===== config.mk =====
export PLATFORM = ihp-sg13g2
export DESIGN_NAME = div_issue_ctrl
export DESIGN_NICKNAME = d
export VERILOG_FILES = /design/src/rtl/cpu_types_pkg.sv /design/src/rtl/div_result_cache.sv /design/src/rtl/div_issue_ctrl.sv
export SDC_FILE = /design/constraint.sdc
export NUM_CORES = 1
export LEC_CHECK = 0
export ABC_AREA = 1
export BUFFER_PORTS_ARGS = -buffer_cell sg13g2_buf_4
export CAP_MARGIN = 5
export CELL_PAD_IN_SITES_DETAIL_PLACEMENT = 0
export CELL_PAD_IN_SITES_GLOBAL_PLACEMENT = 1
export CORE_MARGIN = 20
export CORE_UTILIZATION = 44
export DETAILED_ROUTE_END_ITERATION = 12
export GPL_ROUTABILITY_DRIVEN = 0
export HOLD_SLACK_MARGIN = 0.15
export PLACE_DENSITY = 0.93
export SETUP_SLACK_MARGIN = 0.2
export SLEW_MARGIN = 30
export SYNTH_ARGS = -nofsm -noshare
export SYNTH_HDL_FRONTEND = slang
export SYNTH_SLANG_ARGS = --single-unit

===== constraint.sdc =====
create_clock -name clk -period 2.6 [get_ports clk]
set_input_delay 0.78 -clock clk [delete_from_list [all_inputs] [get_ports clk]]
set_output_delay 0.78 -clock clk [all_outputs]
set_load 0.005 [all_outputs]

===== src/rtl/cpu_types_pkg.sv =====
// Shared types for the execute-stage divider front end.
package cpu_types_pkg;

  localparam int unsigned XLEN_DEF = 32;

  typedef enum logic [1:0] {
    OP_DIV  = 2'b00,
    OP_DIVU = 2'b01,
    OP_REM  = 2'b10,
    OP_REMU = 2'b11
  } div_op_t;

  typedef enum logic [1:0] {
    IDLE  = 2'b00,
    BUSY  = 2'b01,
    DRAIN = 2'b10
  } div_state_t;

  function automatic logic op_is_signed(input div_op_t op);
    return (op == OP_DIV) || (op == OP_REM);
  endfunction

  function automatic logic op_is_rem(input div_op_t op);
    return (op == OP_REM) || (op == OP_REMU);
  endfunction

endpackage


===== src/rtl/div_result_cache.sv =====
// Last divider result (q and r) tagged by {signed, a, b}; a hit lets DIV+REM share one run.
module div_result_cache
  import cpu_types_pkg::*;
#(
  parameter int unsigned XLEN     = XLEN_DEF,
  parameter bit          CACHE_EN = 1'b1
) (
  input  logic            clk,
  input  logic            nrst,
  input  logic            load,
  input  logic            invalidate,
  input  logic            clr_fresh,
  input  logic            tag_signed,
  input  logic [XLEN-1:0] tag_a,
  input  logic [XLEN-1:0] tag_b,
  input  logic [XLEN-1:0] ld_q,
  input  logic [XLEN-1:0] ld_r,
  input  logic            cmp_signed,
  input  logic [XLEN-1:0] cmp_a,
  input  logic [XLEN-1:0] cmp_b,
  output logic            hit,
  output logic [XLEN-1:0] q,
  output logic [XLEN-1:0] r
);

  logic            res_vld;
  logic            fresh;
  logic            t_signed;
  logic [XLEN-1:0] t_a;
  logic [XLEN-1:0] t_b;

  always_ff @(posedge clk or negedge nrst) begin
    if (!nrst) begin
      res_vld  <= 1'b0;
      fresh    <= 1'b0;
      t_signed <= 1'b0;
      t_a      <= '0;
      t_b      <= '0;
      q        <= '0;
      r        <= '0;
    end else if (load) begin
      res_vld  <= 1'b1;
      fresh    <= 1'b1;
      t_signed <= tag_signed;
      t_a      <= tag_a;
      t_b      <= tag_b;
      q        <= ld_q;
      r        <= ld_r;
    end else begin
      if (invalidate) res_vld <= 1'b0;
      if (clr_fresh)  fresh   <= 1'b0;
    end
  end

  // Without reuse, only the single consume right after capture may hit
  assign hit = res_vld && (t_signed == cmp_signed) && (t_a == cmp_a) && (t_b == cmp_b)
               && (CACHE_EN || fresh);

endmodule


===== src/rtl/div_issue_ctrl.sv =====
// EX-stage front end for the iterative divider: issue, stall, drain on flush, result select.
module div_issue_ctrl
  import cpu_types_pkg::*;
#(
  parameter int unsigned XLEN     = XLEN_DEF,
  parameter bit          CACHE_EN = 1'b1
) (
  input  logic            clk,
  input  logic            nrst,
  input  logic            req_valid,
  input  div_op_t         req_op,
  input  logic [XLEN-1:0] rs1,
  input  logic [XLEN-1:0] rs2,
  input  logic            flush,
  output logic            stall,
  output logic            result_valid,
  output logic [XLEN-1:0] result,
  output logic            div_en,
  output logic [XLEN-1:0] div_a,
  output logic [XLEN-1:0] div_b,
  output logic            div_is_signed,
  input  logic            div_ready,
  input  logic [XLEN-1:0] div_q,
  input  logic [XLEN-1:0] div_r
);

  div_state_t      state;
  div_state_t      state_nxt;
  logic            req_live;
  logic            req_signed;
  logic            hit;
  logic            issue;
  logic            capture;
  logic            discard;
  logic            ready_ok;
  logic            clr_fresh;
  logic [XLEN-1:0] q_reg;
  logic [XLEN-1:0] r_reg;

  assign req_signed   = op_is_signed(req_op);
  assign req_live     = req_valid && !flush;
  assign result_valid = req_live && (state == IDLE) && hit;
  assign stall        = req_live && !result_valid;
  assign result       = op_is_rem(req_op) ? r_reg : q_reg;
  // div_ready still reflects the previous run during the en cycle
  assign ready_ok     = div_ready && !div_en;
  assign clr_fresh    = issue || result_valid;

  always_comb begin
    state_nxt = state;
    issue     = 1'b0;
    capture   = 1'b0;
    discard   = 1'b0;
    case (state)
      IDLE: begin
        if (req_live && !hit) begin
          issue     = 1'b1;
          state_nxt = BUSY;
        end
      end
      BUSY: begin
        if (ready_ok) begin
          capture   = !flush;
          discard   = flush;
          state_nxt = IDLE;
        end else if (flush) begin
          state_nxt = DRAIN;
        end
      end
      DRAIN: begin
        if (ready_ok) begin
          discard   = 1'b1;
          state_nxt = IDLE;
        end
      end
      default: state_nxt = IDLE;
    endcase
  end

  always_ff @(posedge clk or negedge nrst) begin
    if (!nrst) begin
      state         <= IDLE;
      div_en        <= 1'b0;
      div_a         <= '0;
      div_b         <= '0;
      div_is_signed <= 1'b0;
    end else begin
      state  <= state_nxt;
      div_en <= issue;
      if (issue) begin
        div_a         <= rs1;
        div_b         <= rs2;
        div_is_signed <= req_signed;
      end
    end
  end

  div_result_cache #(
    .XLEN     (XLEN),
    .CACHE_EN (CACHE_EN)
  ) u_cache (
    .clk        (clk),
    .nrst       (nrst),
    .load       (capture),
    .invalidate (discard),
    .clr_fresh  (clr_fresh),
    .tag_signed (div_is_signed),
    .tag_a      (div_a),
    .tag_b      (div_b),
    .ld_q       (div_q),
    .ld_r       (div_r),
    .cmp_signed (req_signed),
    .cmp_a      (rs1),
    .cmp_b      (rs2),
    .hit        (hit),
    .q          (q_reg),
    .r          (r_reg)
  );

endmodule


==> flow_summary.toml, run 1 <==
[run_status]
status = "finished with violations"
violations = "fanout limit"

[clock_tree]
ctsHoldBuffers = 0
tritoncts = "built"
numCtsBuffers = 49
insertion_delay_ns = 0.37
cts_buffer_depth = 3
path_clk_slew_ns = 0.03
cts_root_buf = "buf_8"
htreeDepth = 5
clock_sinks = 198

[finish]
area_delta_synth_final_pct = 32.15
fill_cells = 1936
finalNetCount = 1364
multi_input_area_um2 = 6572
drive_gt1_share_pct = 34.79
stdcell_count = 1233
antenna_cells = 0
seq_area_um2 = 9700
final_util_pct = 59.38

[synth]
yosys.area.top_type = "dfrbpq_1"
synth_cell_types = 24
avgSynthCellArea_um2 = 19.24
synth_nets = 1019
netlist_area_um2 = 17010
ys_top_cells_by_area = "dfrbpq_1 (57%), mux2_1 (15%), nand2_1 (7.7%), nand3_1 (3.6%), nand2_2 (2.7%)"
synth.ff_latch_count = 198
yosysWarnings = 1
synth_flop_cell = "dfrbpq_1"
yosys.cell_count.top_type = "dfrbpq_1"
synth_top_cells_by_count = "dfrbpq_1 (198), nand2_1 (180), mux2_1 (138)"
yosysSeqAreaShare_pct = 57.04
synthCells = 884
synth_top_area_share_pct = 57.04

[power_and_ir_drop]
swShare_pct = 21.29
ir_worst_vdd_mv = 8.016
seqPwrFrac_pct = 54.7
comb_power_share_pct = 21.6
clkPwrFrac_pct = 23.7
power.internal_w = 0.009180
leakage_nw = 1151
power_per_cell_area_nw_per_um2 = 519.0
power_switching_w = 0.002483

[timing]
timing.hold.ws_ns = 0.2900
fin_tns_setup_ns = 0
fin_crit_sh_pct = 96.01
setup-violations-final = 0
setup_slack_ns = 0.1039
period_needed_ns = 2.496
fin_skew_ns = 0.006011
hold_violations = 0
fmax_ghz = 0.4006
rsz0062_at_grt = "true"
drv_fanout = 1
slew_headroom_pct = 85.49
report.final.slew_viol_count = 0
tightest_slew_ns = 0.3639

[grt]
grt_usage_pct = 9.092
grt_pass1_vias = 7655
grt_remaining_overflow = 0
grt_first_pass_wirelength_mm = 57.20
grt_max_degree = 17
antenna_found_initial = 0

[worst_setup_path]
cp.required_ns = 1.82
critPathCaptureType = "primary output"
worstPathMaxFanout = 3
cp-start-kind = "input pin"
arrival_ns = 1.72
worst-setup-path-type = "input pin to primary output"

[route]
wl_per_cell_um = 31.32
routed_wl_mm = 38.62
drc = 0
drtPass1Iterations = 4
via_per_inst = 5.705
initialDrtViolationCount = 253
antenna_left = 0
vias = 7034

[placed_design]
dp_slack_ns = -0.03943
post-place-cells = 1177
numPortBuffers = 234
dpl.hpwl_mm = 31.50

[floorplan]
die_h_um = 236.6
row_count = 51
n_tap_cell = 0
initial_core_util_pct = 44.94
die_area_um2 = 55980
pin_count = 235
core_um2 = 37850
die_x_um = 236.6

[flow_run]
maxCapViolations = 0

[hold_path]
hold_class = "flop to flop"
[kinds of logic after synthesis]
group,Yosys count,synth area share [%]
and+or+nand+nor,387,18.73
muxes,138,14.72
xor gates and xnor gates,19,1.622
DFF,198,57.04
AOI/OAI and AO/OA,47,2.539
buffers and inverters,95,5.345
[final timing paths]
kind | start | endpoint | slack, ns | cells after the start
worst min-delay path | u_cache.t_b[0]$_DFFE_PN0P_ | u_cache.t_b[0]$_DFFE_PN0P_ | 0.29 | 2
max in group asynchronous | nrst | div_a[14]$_DFFE_PN0P_ | 1.26 | 4
worst min register to register | u_cache.t_b[0]$_DFFE_PN0P_ | u_cache.t_b[0]$_DFFE_PN0P_ | 0.29 | 2
min in group asynchronous | nrst | u_cache.t_a[23]$_DFFE_PN0P_ | 0.62 | 1
worst max-delay path | rs1[15] | result_valid | 0.10 | 9
worst max register to register | u_cache.t_b[12]$_DFFE_PN0P_ | div_b[16]$_DFFE_PN0P_ | 0.76 | 14
[critical path, stage by stage]
cell,delay [ns]
buf_8,0.06
xor2_1,0.13
nor4_2,0.15
buf_1,0.10
nor2b_1,0.09
nand3_1,0.09
buf_4,0.10
nor3_2,0.10
buf_4,0.12
[layout make-up]
cell class                 instances  share of cell area (%)
sequential                       198                   43.16
multi-input combinational        591                   29.24
timing repair buffer             337                   19.16
clock buffer                      49                   6.693
inverter                          52                   1.599
clock inverter                     6                  0.1453
[power groups by stage]
stage | Sequential [W] | Clock [W] | Combinational, W
after floorplan | 0.00625 | 0 | 0.00128
after global placement | 0.00637 | 0 | 0.00241
after detailed placement | 0.00641 | 0 | 0.00244
after CTS | 0.00638 | 0.00278 | 0.00250
after global routing | 0.00648 | 0.00290 | 0.00276
final | 0.00638 | 0.00277 | 0.00252
[what timing repair did]
item                                    in CTS  in global routing
setup buffers                                1                  0
cloned                                       0                  0
gates resized for setup                     21                 42
endpoints found under the setup margin       2                  2
pin swaps                                   10                 27
[layout by cell type (no fill, tap or decap), types with 2 or more instances in the layout]
| master | instances |
|---|---|
| buf_4 | 227 |
| dfrbpq_1 | 198 |
| nand2_1 | 152 |
| mux2_1 | 138 |
| buf_1 | 89 |
| nand2_2 | 70 |
| nand3_1 | 67 |
| nor2_1 | 41 |
| buf_8 | 40 |
| inv_2 | 32 |
| nor2_2 | 25 |
| inv_1 | 24 |
| nand2b_1 | 23 |
| o21ai_1 | 23 |
| a21oi_1 | 23 |
| buf_16 | 18 |
| xor2_1 | 14 |
| buf_2 | 12 |
| nor2b_1 | 5 |
| xnor2_1 | 5 |
| nor3_2 | 2 |
[per-stage QoR]
step           instance area, um2  power (W)
6_report                    22470    0.01166
2_1_floorplan               17010   0.007536
5_1_grt                     22470    0.01214
3_5_place_dp                20600   0.008852
4_1_cts                     22270    0.01166
3_3_place_gp                20600   0.008778
[per-layer routing]
layer	vias up	wire (um)	global-route usage (%)
Metal1	3749	-	-
Metal2	3212	18950	20.81
Metal3	73	19260	15.95
Metal4	0	409	0.07061
Metal5	-	0	0
No activity file was read; power rests on OpenSTA's default activity.
==> inputs of run 2 (changes only) <==
Settings changed: BUFFER_PORTS_ARGS -buffer_cell sg13g2_buf_4 to not set, CORE_UTILIZATION 44 to 50, DONT_BUFFER_PORTS set to 1.
Clock period 2.6 ns to 2.7 ns, I/O delays scaled along.
==> flow_summary.toml, run 2 (synthesis gave the netlist of run 1 again) <==
[floorplan]
core_um2 = 33360
initial_core_util_pct = 50.98
row_count = 48
n_tap_cell = 0
die_x_um = 224.4
die_h_um = 224.4
pin_count = 235
die_area_um2 = 50370

[run_status]
status = "finished with violations"
violations = "fanout limit"

[route]
drc = 0
vias = 6106
wl_per_cell_um = 35.88
via_per_inst = 6.347
initialDrtViolationCount = 367
routed_wl_mm = 34.52
antenna_left = 0
drtPass1Iterations = 4

[power_and_ir_drop]
ir_worst_vdd_mv = 7.115
power_switching_w = 0.002112
p_total_w = 0.01037
power_per_cell_area_nw_per_um2 = 556.3
power.internal_w = 0.008255
clkPwrFrac_pct = 25.4
swShare_pct = 20.37
leakage_nw = 1056
seqPwrFrac_pct = 59.7
comb_power_share_pct = 15.0

[placed_design]
post-place-cells = 906
placed_area_um2 = 17020
dpl.hpwl_mm = 26.86
numPortBuffers = 0

[worst_setup_path]
r2r-end = "div_b[12]$_DFFE_PN0P_"
cpPeakStageDelay_ns = 0.11
crit_end = "stall"
r2r_start = "u_cache.t_a[5]$_DFFE_PN0P_"
reg2reg_depth = 16
crit_slowest_cell = "nor2_2"
r2r_slack_ns = 0.90
crit_family = "simple AND/OR/NAND/NOR gates"
worstSetupStartpoint = "rs1[5]"
worst-setup-path-type = "input pin to primary output"
critPathCaptureType = "primary output"
cp-start-kind = "input pin"
worstPathCellList = "inv_1 > nand2_1 > nand2_1 > nor2_2 > nand2_2 > nor2_2 > nand2_2 > nor2b_2 > nand3_1 > buf_4 > nor2_1 > nor2_1"
worstPathMaxFanout = 3
cp.required_ns = 1.89
crit_cells = 12
path_buf_inv = 2
arrival_ns = 1.61

[grt]
antenna_found_initial = 0
grt_usage_pct = 8.994
grt_max_degree = 199
grt_remaining_overflow = 0
grt_first_pass_wirelength_mm = 50.46
grt_pass1_vias = 6294

[clock_tree]
cts_buffer_depth = 3
cts_root_buf = "buf_8"
htreeDepth = 5
path_clk_slew_ns = 0.03
insertion_delay_ns = 0.37
numCtsBuffers = 49
tritoncts = "built"
clock_sinks = 198

[timing]
hold_violations = 0
report.final.slew_viol_count = 0
slew_headroom_pct = 81.71
fin_tns_setup_ns = 0
fin_skew_ns = 0.004364
tightest_slew_ns = 0.4587
fin_crit_sh_pct = 89.56
period_needed_ns = 2.418
drv_fanout = 1
fmax_ghz = 0.4135
setup-violations-final = 0
rsz0062_at_grt = "false"
timing.hold.ws_ns = 0.2911

[finish]
antenna_cells = 0
finalInstanceArea_um2 = 18640
drive_gt1_share_pct = 16.53
layout_commonest_cell = "dfrbpq_1"
area_delta_synth_final_pct = 9.581
layout_common_cells = "dfrbpq_1 (198), nand2_1 (174), mux2_1 (138)"
stdcell_count = 962
finalNetCount = 1093

[hold_path]
hold_class = "flop to flop"

[flow_run]
maxCapViolations = 0
## run 2: cell count changes in the layout (fill, tap and decap cells not counted), moves of 9 or more
cell | previous run | this run
nand2_2 | 70 | 48
nand2_1 | 152 | 174
buf_1 | 89 | 52
nor2_2 | 25 | 16
buf_4 | 227 | 4
nor2_1 | 41 | 50
## run 2: area by class of cell
cell class,instances,area (um2)
inverter,52,337.5
sequential,198,9700
clock inverter,6,32.66
fill,1699,14720
timing repair buffer,66,598.8
clock buffer,49,1504
multi-input combinational,591,6463
## run 2: worst min-delay path by stage
stage                                startpoint                           to  slack [ns]  depth (start not counted)
CTS                 u_cache.t_a[24]$_DFFE_PN0P_  u_cache.t_a[24]$_DFFE_PN0P_        0.29                          2
global route         u_cache.t_b[8]$_DFFE_PN0P_   u_cache.t_b[8]$_DFFE_PN0P_        0.31                          2
detailed placement  u_cache.t_a[24]$_DFFE_PN0P_  u_cache.t_a[24]$_DFFE_PN0P_        0.28                          2
finish              u_cache.t_a[24]$_DFFE_PN0P_  u_cache.t_a[24]$_DFFE_PN0P_        0.29                          2
floorplan           u_cache.res_vld$_DFFE_PN0P_  u_cache.res_vld$_DFFE_PN0P_        0.27                          2
global placement    u_cache.t_a[21]$_DFFE_PN0P_  u_cache.t_a[21]$_DFFE_PN0P_        0.28                          2
## run 2: layer usage
layer / up-vias / global-route usage, % / routed length, um
Metal5: - / 0 / 0
Metal4: 0 / 0.07819 / 884
Metal3: 92 / 14.83 / 16260
Metal2: 2814 / 21.79 / 17370
Metal1: 3200 / - / -
## run 2: repair_timing
action / 4_1_cts / 5_1_grt
resized for setup: 2 / 12
pin swaps: 1 / 4
hold buffers: 0 / 0
setup buffers: 1 / 0
endpoints found under the hold margin: 0 / 0
endpoints found under the setup margin: 2 / 2
cloned: 0 / 0
## run 2: power by group through the flow
stage / Sequential, W / Clock, W / Combinational [W]
6_report: 0.00619 / 0.00263 / 0.00155
5_1_grt: 0.00630 / 0.00279 / 0.00174
3_3_place_gp: 0.00620 / 0 / 0.00150
4_1_cts: 0.00621 / 0.00267 / 0.00155
3_5_place_dp: 0.00624 / 0 / 0.00153
2_1_floorplan: 0.00602 / 0 / 0.00123
## run 2: worst reg2reg max path, delay by kind of cell, from the launching register on
| kind | cells | stage delay [ns] |
|---|---|---|
| flops | 1 | 0.19 |
| buf+inv | 6 | 0.80 |
| simple gates | 10 | 0.69 |
## run 2: per-stage QoR
step	utilization, %	setup slack, ns
floorplan	-	0.3358
global placement	51.02	0.02552
detailed placement	51.02	0.01513
CTS	55.73	0.2009
global route	55.87	0.1957
finish	55.87	0.2818
==> inputs of run 3 (changes only) <==
Settings changed: RECOVER_POWER set to 50.
==> flow_summary.toml, run 3 (synthesis gave the netlist of run 1 again) <==
[run_status]
status = "finished with violations"
violations = "fanout limit"

[placed_design]
post-place-cells = 906
dpl.hpwl_mm = 26.86
numPortBuffers = 0

[finish]
antenna_cells = 0
area_delta_synth_final_pct = 9.442
stdcell_count = 962
layout_common_cells = "dfrbpq_1 (198), nand2_1 (174), mux2_1 (138)"
finalNetCount = 1093
drive_gt1_share_pct = 16.32
layout_commonest_cell = "dfrbpq_1"

[worst_setup_path]
cp-start-kind = "input pin"
cpPeakStageDelay_ns = 0.21
arrival_ns = 1.61
crit_family = "simple AND/OR/NAND/NOR gates"
critPathCaptureType = "primary output"
path_buf_inv = 1
worstPathMaxFanout = 3
worst-setup-path-type = "input pin to primary output"
crit_slowest_cell = "nor4_2"
cp.required_ns = 1.89
worstPathCellList = "xor2_1 > nor4_2 > nor2b_1 > nand3_1 > buf_4 > nor2_1 > nor2_1"
crit_top_cell = "nor2_1"

[floorplan]
die_h_um = 224.4
core_um2 = 33360
pin_count = 235
die_area_um2 = 50370
initial_core_util_pct = 50.98
n_tap_cell = 0
die_x_um = 224.4
row_count = 48

[route]
vias = 6121
drtPass1Iterations = 4
via_per_inst = 6.363
wl_per_cell_um = 35.94
drc = 0
antenna_left = 0
initialDrtViolationCount = 346
routed_wl_mm = 34.58

[grt]
grt_usage_pct = 8.994
grt_pass1_vias = 6294
grt_first_pass_wirelength_mm = 50.46
grt_remaining_overflow = 0
antenna_found_initial = 0
grt_max_degree = 199

[power_and_ir_drop]
leakage_nw = 1057
ir_worst_vdd_mv = 7.140
power_per_cell_area_nw_per_um2 = 557.3
p_total_w = 0.01037

[timing]
slew_headroom_pct = 81.64
fin_crit_sh_pct = 89.61
fmax_ghz = 0.4133
rsz0062_at_grt = "false"
hold_violations = 0
period_needed_ns = 2.420
tightest_slew_ns = 0.4603
fin_tns_setup_ns = 0
drv_fanout = 1
fin_skew_ns = 0.003888
timing.hold.ws_ns = 0.2908
report.final.slew_viol_count = 0
setup-violations-final = 0

[clock_tree]
cts_root_buf = "buf_8"
htreeDepth = 5
path_clk_slew_ns = 0.03
ctsHoldBuffers = 0
insertion_delay_ns = 0.37
clock_sinks = 198
numCtsBuffers = 49
cts_buffer_depth = 3
tritoncts = "built"

[hold_path]
hold_class = "flop to flop"

[flow_run]
maxCapViolations = 0
-- run 3: cell count changes in the layout (fill, tap and decap cells not counted) --
cell / previous run / this run
buf_1: 52 / 54
buf_8: 38 / 37
buf_4: 4 / 3
-- run 3: stage by stage --
stage / utilization, % / instance area [um2] / worst slack (ns)
2_1_floorplan: - / 17010 / 0.3358
3_3_place_gp: 51.02 / 17020 / 0.02552
3_5_place_dp: 51.02 / 17020 / 0.01513
4_1_cts: 55.73 / 18590 / 0.2009
5_1_grt: 55.80 / 18610 / 0.1957
6_report: 55.80 / 18610 / 0.2805
-- run 3: final timing paths --
kind | start | depth (start not counted) | slack [ns] | end
min in group asynchronous | nrst | 0 | 0.55 | div_a[29]$_DFFE_PN0P_
max in group asynchronous | nrst | 0 | 2.00 | u_cache.q[26]$_DFFE_PN0P_
worst min register to register | u_cache.t_a[24]$_DFFE_PN0P_ | 2 | 0.29 | u_cache.t_a[24]$_DFFE_PN0P_
worst max register to register | u_cache.t_b[7]$_DFFE_PN0P_ | 13 | 0.88 | div_b[12]$_DFFE_PN0P_
worst max-delay path | rs2[15] | 7 | 0.28 | stall
worst min-delay path | u_cache.t_a[24]$_DFFE_PN0P_ | 2 | 0.29 | u_cache.t_a[24]$_DFFE_PN0P_
-- run 3: final cells by class --
type,count,area (um2)
fill,1702,14740
clock buffer,49,1504
sequential,198,9700
clock inverter,6,32.66
multi-input combinational,591,6463
inverter,52,337.5
timing repair buffer,66,575.2
-- run 3: worst reg2reg max path: stages, from the launching register on --
cell and delay, ns:
dfrbpq_1 0.19, xor2_1 0.21, nor3_2 0.09, buf_1 0.08
nand2_1 0.04, nor2b_1 0.03, nand3_1 0.05, buf_4 0.10
buf_1 0.19, buf_1 0.22, buf_1 0.17, buf_1 0.18
nand3_1 0.12, nand2_2 0.05
-- run 3: routing by layer --
layer	global-route usage [%]	part of all wire, %	routed length (um)
Metal3	14.83	47	16220
Metal2	21.79	52	17810
Metal4	0.07819	1.6	547
Metal5	0	0	0
-- run 3: repair_timing --
action	4_1_cts	5_1_grt
gates resized for setup	2	12
gates cloned	0	0
setup endpoints to repair	2	2
setup buffers	1	0
pin swaps	1	4
endpoints found under the hold margin	0	0
-- run 3: power by group --
group | switching, W | internal [W]
registers | 0.000560 | 0.00563
clock network | 0.000864 | 0.00176
logic | 0.000693 | 0.000860
total | 0.00212 | 0.00825
